$ cat src/rtl/tdm_demux_if.sv
// Bundle between a TDM link and tdm_demux: the multiplexed sample stream in,
// the per-channel held samples and alignment status out.
interface tdm_demux_if #(
    parameter int NUM_CH = 2,
    parameter int DATA_W = 8
);
    localparam int CH_W = $clog2(NUM_CH);

    logic [DATA_W-1:0]        din;
    logic                     din_valid;
    logic                     frame_sync;
    logic [NUM_CH*DATA_W-1:0] ch_data;
    logic [NUM_CH-1:0]        ch_valid;
    logic [CH_W-1:0]          cur_ch;
    logic                     locked;
    logic                     frame_done;
    logic                     sync_err;

    modport master (
        output din, din_valid, frame_sync,
        input  ch_data, ch_valid, cur_ch, locked, frame_done, sync_err
    );

    modport slave (
        input  din, din_valid, frame_sync,
        output ch_data, ch_valid, cur_ch, locked, frame_done, sync_err
    );
endinterface

$ cat src/rtl/tdm_demux.sv
// TDM demultiplexer: routes each sample of a frame-sync-marked stream to its own
// channel register. Define TDM_DEMUX_FRAME_LATCH_EN to publish whole frames at once.
module tdm_demux_lane #(
    parameter int DATA_W = 8
) (
    input  logic              clk,
    input  logic              rst,
    input  logic              cap_i,
    input  logic              pub_i,
    input  logic              clr_i,
    input  logic [DATA_W-1:0] d_i,
    output logic [DATA_W-1:0] q_o
);
    logic [DATA_W-1:0] q_q;

`ifdef TDM_DEMUX_FRAME_LATCH_EN
    logic [DATA_W-1:0] shadow_q;

    always_ff @(posedge clk or posedge rst) begin
        if (rst)        shadow_q <= '0;
        else if (cap_i) shadow_q <= d_i;
        else if (clr_i) shadow_q <= '0;
    end

    // The lane that closes the frame publishes its sample directly from d_i.
    always_ff @(posedge clk or posedge rst) begin
        if (rst)        q_q <= '0;
        else if (pub_i) q_q <= cap_i ? d_i : shadow_q;
    end
`else
    logic unused_ok;
    assign unused_ok = pub_i ^ clr_i;

    always_ff @(posedge clk or posedge rst) begin
        if (rst)        q_q <= '0;
        else if (cap_i) q_q <= d_i;
    end
`endif

    assign q_o = q_q;
endmodule

module tdm_demux #(
    parameter int NUM_CH = 2,
    parameter int DATA_W = 8
) (
    input logic        clk,
    input logic        rst,
    tdm_demux_if.slave bus
);
    localparam int              CH_W    = $clog2(NUM_CH);
    localparam logic [CH_W-1:0] LAST_CH = CH_W'(NUM_CH - 1);
    localparam logic [0:0]      HUNT    = 1'b0;
    localparam logic [0:0]      LOCKED  = 1'b1;

    logic [0:0]                    state_q, state_d;
    logic [CH_W-1:0]               cur_ch_q, cur_ch_d;
    logic                          aligned_q, aligned_d;
    logic [NUM_CH-1:0]             ch_valid_q, ch_valid_d;
    logic                          frame_done_q, frame_done_d;
    logic                          sync_err_q, sync_err_d;
    logic [NUM_CH-1:0]             cap;
    logic [NUM_CH-1:0][DATA_W-1:0] lane_q;

    // aligned_q marks a frame opened by a sync at the expected slot; a frame
    // opened by a resync is captured but never reported complete.
    always_comb begin
        state_d      = state_q;
        cur_ch_d     = cur_ch_q;
        aligned_d    = aligned_q;
        cap          = '0;
        sync_err_d   = 1'b0;
        frame_done_d = 1'b0;
        if (bus.din_valid) begin
            case (state_q)
                HUNT: begin
                    if (bus.frame_sync) begin
                        cap[0]    = 1'b1;
                        cur_ch_d  = CH_W'(1);
                        aligned_d = 1'b1;
                        state_d   = LOCKED;
                    end
                end
                default: begin
                    if (bus.frame_sync) begin
                        cap[0]     = 1'b1;
                        cur_ch_d   = CH_W'(1);
                        sync_err_d = (cur_ch_q != '0);
                        aligned_d  = (cur_ch_q == '0);
                    end else if (cur_ch_q == '0) begin
                        sync_err_d = 1'b1;
                        state_d    = HUNT;
                    end else begin
                        cap[cur_ch_q] = 1'b1;
                        if (cur_ch_q == LAST_CH) begin
                            cur_ch_d     = '0;
                            frame_done_d = aligned_q;
                        end else begin
                            cur_ch_d = cur_ch_q + CH_W'(1);
                        end
                    end
                end
            endcase
        end
    end

`ifdef TDM_DEMUX_FRAME_LATCH_EN
    assign ch_valid_d = {NUM_CH{frame_done_d}};
`else
    assign ch_valid_d = cap;
`endif

    always_ff @(posedge clk or posedge rst) begin
        if (rst) begin
            state_q      <= HUNT;
            cur_ch_q     <= '0;
            aligned_q    <= 1'b0;
            ch_valid_q   <= '0;
            frame_done_q <= 1'b0;
            sync_err_q   <= 1'b0;
        end else begin
            state_q      <= state_d;
            cur_ch_q     <= cur_ch_d;
            aligned_q    <= aligned_d;
            ch_valid_q   <= ch_valid_d;
            frame_done_q <= frame_done_d;
            sync_err_q   <= sync_err_d;
        end
    end

    for (genvar i = 0; i < NUM_CH; i++) begin : g_lane
        tdm_demux_lane #(.DATA_W(DATA_W)) u_lane (
            .clk   (clk),
            .rst   (rst),
            .cap_i (cap[i]),
            .pub_i (frame_done_d),
            .clr_i (sync_err_d),
            .d_i   (bus.din),
            .q_o   (lane_q[i])
        );
    end

    assign bus.ch_data    = lane_q;
    assign bus.ch_valid   = ch_valid_q;
    assign bus.cur_ch     = cur_ch_q;
    assign bus.locked     = (state_q == LOCKED);
    assign bus.frame_done = frame_done_q;
    assign bus.sync_err   = sync_err_q;
endmodule

$ cat src/flat_wrapper.sv
// flat-port wrapper written by rule: the top's interface ports become plain ports
module tdm_demux_flat 
#(
    parameter int NUM_CH = 2,
    parameter int DATA_W = 8
)
  (clk, rst, bus_din, bus_din_valid, bus_frame_sync, bus_ch_data, bus_ch_valid, bus_cur_ch, bus_locked, bus_frame_done, bus_sync_err);
  tdm_demux_if #(.NUM_CH(NUM_CH), .DATA_W(DATA_W)) bus_i ();
  input logic clk;
  input logic rst;
  input wire logic [$bits(bus_i.din)-1:0] bus_din;
  input wire logic [$bits(bus_i.din_valid)-1:0] bus_din_valid;
  input wire logic [$bits(bus_i.frame_sync)-1:0] bus_frame_sync;
  output wire logic [$bits(bus_i.ch_data)-1:0] bus_ch_data;
  output wire logic [$bits(bus_i.ch_valid)-1:0] bus_ch_valid;
  output wire logic [$bits(bus_i.cur_ch)-1:0] bus_cur_ch;
  output wire logic [$bits(bus_i.locked)-1:0] bus_locked;
  output wire logic [$bits(bus_i.frame_done)-1:0] bus_frame_done;
  output wire logic [$bits(bus_i.sync_err)-1:0] bus_sync_err;
  assign bus_i.din = bus_din;
  assign bus_i.din_valid = bus_din_valid;
  assign bus_i.frame_sync = bus_frame_sync;
  assign bus_ch_data = bus_i.ch_data;
  assign bus_ch_valid = bus_i.ch_valid;
  assign bus_cur_ch = bus_i.cur_ch;
  assign bus_locked = bus_i.locked;
  assign bus_frame_done = bus_i.frame_done;
  assign bus_sync_err = bus_i.sync_err;
  tdm_demux #(.NUM_CH(NUM_CH), .DATA_W(DATA_W)) u_core (.clk(clk), .rst(rst), .bus(bus_i));
endmodule
$ cat config.mk
export PLATFORM = ihp-sg13g2
export DESIGN_NAME = tdm_demux_flat
export DESIGN_NICKNAME = d
export VERILOG_FILES = /design/src/rtl/tdm_demux_if.sv /design/src/rtl/tdm_demux.sv /design/src/flat_wrapper.sv
export SDC_FILE = /design/constraint.sdc
export NUM_CORES = 1
export LEC_CHECK = 0
export BUFFER_PORTS_ARGS = -buffer_cell sg13g2_buf_4
export CORE_AREA = 35 35 98 101
export CTS_BUF_LIST = sg13g2_buf_8
export DETAILED_ROUTE_END_ITERATION = 6
export DIE_AREA = 0 0 133 136
export PLACE_DENSITY = 0.68
export SETUP_SLACK_MARGIN = 0.02
export SYNTH_ARGS = -nofsm -noshare
export SYNTH_HDL_FRONTEND = slang
export SYNTH_SLANG_ARGS = --single-unit
$ cat constraint.sdc
create_clock -name clk -period 1.8 [get_ports clk]
set_input_delay 0.36 -clock clk [delete_from_list [all_inputs] [get_ports clk]]
set_output_delay 0.36 -clock clk [all_outputs]
set_load 0.01 [all_outputs]
# ---- Yosys cells after proc, flatten, opt, wreduce, memory -nomap -nowiden
# Cells that the tools add are included.
dict set report classes {
  add_sub_neg 0
  n_mul 0
  n_div 0
  order_cmp 2
  eq_ne 0
  n_shift 0
  mux 24
  bitwise_logic 1
  reduce_logical 4
}
# op n
set op_table {}
lappend op_table {{2-to-1 mux 1 bit} 21}
lappend op_table {{2-to-1 mux 2 bit} 2}
lappend op_table {{AND reduction 2 bit} 2}
lappend op_table {{less-than comparator 1 x 2 -> 1 bit, second input constant} 1}
lappend op_table {{nonzero test 2 bit} 1}
lappend op_table {{demux 1 bit (select 1 bit)} 1}
lappend op_table {{greater-or-equal comparator 1 bit, second input constant} 1}
lappend op_table {{logical AND 1 bit} 1}
lappend op_table {{NOT 1 bit} 1}
dict set report word_totals {
  reg_bits 23
  latch_bits 0
  ram_bits 0
  romBits 0
  input_bits 12
  n_memories 0
}

# ---- Longest topological paths before layout
dict set report logic_depth {
  ltp_word 8
  mapped_depth 4
  mapped_depth_nobuf 3
}

# ---- Hierarchy
# A second synthesis with hierarchy kept.
dict set report unflattened {
  cells_unflattened 56
  area_unflattened_um2 1656.5
}
# mod n_inst cells_each area_each_um2 seq_area_each_um2
set modules_own_cells {}
lappend modules_own_cells {tdm_demux_lane 2 18 587.9 391.9}
lappend modules_own_cells {tdm_demux 1 20 480.8 342.9}

# ---- Worst setup path before layout
# Ideal clock, no wire load.
dict set report synth_path {
  path_type {input-to-reg}
  from {in bus_din_valid}
  to {reg u_core.g_lane[1].u_lane.q_q[0]}
  arrival_ns 0.755
  setup_slack_ns 0.923
  stages 4
  path_cell_list {nand2_2 > nor3_2 > buf_8 > mux2_1}
}
dict set report synth_between {
  elab_chain_cells 1
}
# item line_no
set synth_lines {}
lappend synth_lines {{from (decl)} flat_wrapper.sv:12} ;# input wire logic [$bits(bus_i.din_valid)-1:0] bus_din_valid;
lappend synth_lines {{2-to-1 mux 2 bit} tdm_demux.sv:74} ;# if (bus.din_valid) begin
lappend synth_lines {{via u_core.g_lane[1].u_lane.cap_i} tdm_demux.sv:8} ;# input logic cap_i,
lappend synth_lines {{to (signal assigned)} tdm_demux.sv:36} ;# else if (cap_i) q_q <= d_i;
lappend synth_lines {{to (decl)} tdm_demux.sv:14} ;# logic [DATA_W-1:0] q_q;
# The timed path passes the listed nets, and every way through them passes these cells.
# A chain may end at the register's enable or synchronous reset.

# ---- Final worst setup path
dict set report layout_path {
  from {in bus_din_valid}
  to {reg u_core.g_lane[1].u_lane.q_q[7]}
}
dict set report layout_between {
  elab_chain_cells 1
}
# item line_no
set layout_lines {}
lappend layout_lines {{2-to-1 mux 2 bit} tdm_demux.sv:74}
# Every way passes these cells.

==> results.md <==
* Status: completed
* Synth warn at 1
* Post-cts resize count at 0
* CP startpoint kind: primary input
* Mapped Cells at 56
* CP required at 1.82 ns
* DP Cell Count at 92
* DIE WIDTH at 133 microns
* Avg Cell Area, Syn at 28.4 sq um
* Netlist cell types at 14
* Hold Crit Class: reg -> reg
* First-pass GRT wire length at 4920 microns
* Core box area at 3800 sq um
* Mapped Nets at 68
* Detail Placement HPWL at 2830 microns
* CP cell instances: buf_4 > nand2_2 > nor3_2 > buf_1 > mux2_1
* Crit path largest cell delay at 0.21 ns
* RSZ-0062 raised after global routing: no
* Max-slew violations at 0
* Crit-path slowest cell: buf_1
* Least-Margin Pin Slew at 0.263 ns
* Max-fanout violation count at 0
* Iteration-0 DRC count of the detailed router at 13
* Register share of total power at 59.9%
* Drt pass-1 iters at 3
* Seq/Total Area, Yosys at 70.7%
* # hold bufs at CTS at 0
* Relative max-transition margin at 89.5%
* Post-layout min period at 1.04 ns
* Nets@finish at 111
* Setup Fix Bufs, Post-CTS at 0
* # clock sinks at 23
* Layout area overhead at 37.7%
* Final Setup Violations at 0
* Die H at 136 microns
* CP Class: in -> reg
* Flop-to-flop setup slack at 0.79 ns
* Via/cell ratio at 5.46
* GR Util All Layers at 2.72%
* Hold Crit Depth at 1
* Most common cell after layout, fill and taps aside: buf_4
* ANT cells at 0
* R2r endpoint: u_core.g_lane[1].u_lane.q_o[7]$_DFFE_PP0P_
* Achievable Freq at 0.961 GHz
* Crit path max fanout at 7
* Hold endpoint: u_core.bus.frame_done$_DFF_PP0_
* Worst hold margin at 0.275 ns
* Max Root-Sink Buffers at 2
* Reg2reg start: u_core.bus.cur_ch$_DFFE_PP0P_
* CTS H-Tree Depth at 2
* Ratio of cells with drive above 1 in the final layout at 40.8%
* Finished Layout Cells at 98
* Post-Syn Area at 1590 sq um
* Worst Hold Launch: u_core.aligned_q$_DFFE_PP0P_
* Die ar. at 18,100 sq um
* Wire per inst at 34.5 microns
* DRC Markers at 0
* Commonest non-fill, non-tap cells in the layout: buf_4, dfrbpq_1, mux2_1
* Clock Power Share at 22.5%
* Post-route ant nets at 0
* Internal at 1.20 mW
* FF+latch count, synth at 23
* Routed wire length at 3390 microns
* Grt ovf at 0
* Switching Share at 17.5%
* Worst ir drop on vdd at 1890 uV
* CP endpoint kind: register
* I/O pin count at 34
* Root Driver: buf_8
* Setup TNS at 0 ns
* Combinational power share at 17.6%
* Leak at 118 nW
* Fin Clk Skew at 0.000555 ns
* Tot Pwr at 1.46 mW
* Worst-skew pair later-pin latency at 0.14 ns
* Initial antenna violation count at 0
* N_taps at 0
* Fin crit share at 57.8%
* CP startpoint: bus_din_valid
* Vias in the first global route at 604
* Routability cong. at 0.520
* NetSw at 0.255 mW
* Clock buffer count from CTS at 5
* Clock transition at the registers of the reported paths at 0.03 ns
* IO buf count at 33
* Largest net degree at the start of global routing at 9
* Worst path arrival time at 1.06 ns
* TritonCTS clock tree: built
* Hold violation count in the final report at 0
* Pwr dens at 666 nW/um^2
* Max-cap violations at 0
* FF-to-FF path depth at 4
* Row count at 16
* Vias at 535
* Initial Utilization at 41.9%
==> worst max-delay path: cells and delay by family <==
kind	cells	cell delay [ns]
AND/OR/NAND/NOR	2	0.21
buffers and inverters	2	0.28
multiplexers	1	0.20
==> power by group through the flow <==
stage / Clock [mW] / Sequential [mW] / Combinational, mW
2_1_floorplan: 0 / 0.891 / 0.0776
3_3_place_gp: 0 / 0.880 / 0.266
3_5_place_dp: 0 / 0.880 / 0.270
4_1_cts: 0.338 / 0.875 / 0.271
5_1_grt: 0.356 / 0.882 / 0.284
6_report: 0.329 / 0.874 / 0.258
==> cell type report <==
| type | count | area (sq um) |
|---|---|---|
| Fill cell | 198 | 1610 |
| Sequential cell | 23 | 1130 |
| Timing Repair Buffer | 38 | 515 |
| Multi-Input combinational cell | 27 | 406 |
| Clock buffer | 5 | 118 |
| Inverter | 4 | 21.8 |
| Clock inverter | 1 | 5.44 |
==> how the worst max path moves through the flow <==
| stage | to | slack, ns | depth (start not counted) |
|---|---|---|---|
| floorplan | u_core.aligned_q$_DFFE_PP0P_ | 0.84 | 1 |
| global placement | u_core.g_lane[1].u_lane.q_o[5]$_DFFE_PP0P_ | 0.63 | 5 |
| detailed placement | u_core.g_lane[1].u_lane.q_o[7]$_DFFE_PP0P_ | 0.60 | 5 |
| CTS | u_core.g_lane[1].u_lane.q_o[7]$_DFFE_PP0P_ | 0.75 | 5 |
| global route | u_core.g_lane[1].u_lane.q_o[7]$_DFFE_PP0P_ | 0.70 | 4 |
| finish | u_core.g_lane[1].u_lane.q_o[7]$_DFFE_PP0P_ | 0.76 | 5 |
==> cell usage after synthesis <==
master / n / area share (%)
inv_1: 4 / 1.4
buf_4: 1 / 0.91
nand2_1: 2 / 0.91
nor3_2: 1 / 1.0
buf_8: 1 / 1.5
xor2_1: 1 / 0.91
o21ai_1: 1 / 0.57
nand2_2: 1 / 0.68
a21oi_1: 1 / 0.57
and2_1: 1 / 0.57
dfrbpq_1: 23 / 71
a21o_1: 2 / 1.6
nor2_1: 1 / 0.46
mux2_1: 16 / 18
==> per-stage QoR <==
step                      util [%]  worst slack [ns]  cell area (sq um)
after global routing          57.7             0.701               2190
after CTS                     57.7             0.754               2190
final                         57.7             0.759               2190
after global placement        54.4             0.630               2070
after floorplan                  -             0.843               1590
after detailed placement      54.4             0.600               2070
==> layer usage <==
| layer | vias to the layer above | wire, microns | global-route usage [%] | part of all wire [%] |
|---|---|---|---|---|
| Metal3 | 0 | 1610 | 4.61 | 48 |
| Metal5 | - | 0 | 0 | 0 |
| Metal1 | 295 | - | - | - |
| Metal4 | 0 | 0 | 0 | 0 |
| Metal2 | 240 | 1770 | 6.49 | 52 |
==> sequential cells by signal, indices dropped and copies added (netlist names) <==
register                  flops
u_core.bus.frame_done         1
u_core.bus.locked             1
u_core.bus.sync_err           1
u_core.bus.ch_valid           2
u_core.aligned_q              1
u_core.g_lane.u_lane.q_o     16
u_core.bus.cur_ch             1
==> kinds of logic after synthesis <==
kind of cell / share of synthesized area (%)
DFF: 70.7
muxes: 18.2
and+or+nand+nor: 3.64
buffers and inverters: 3.76
AOI/OAI and AO/OA: 2.73
xor gates and xnor gates: 0.911
Note: power is estimated with default switching activity, not from simulation.
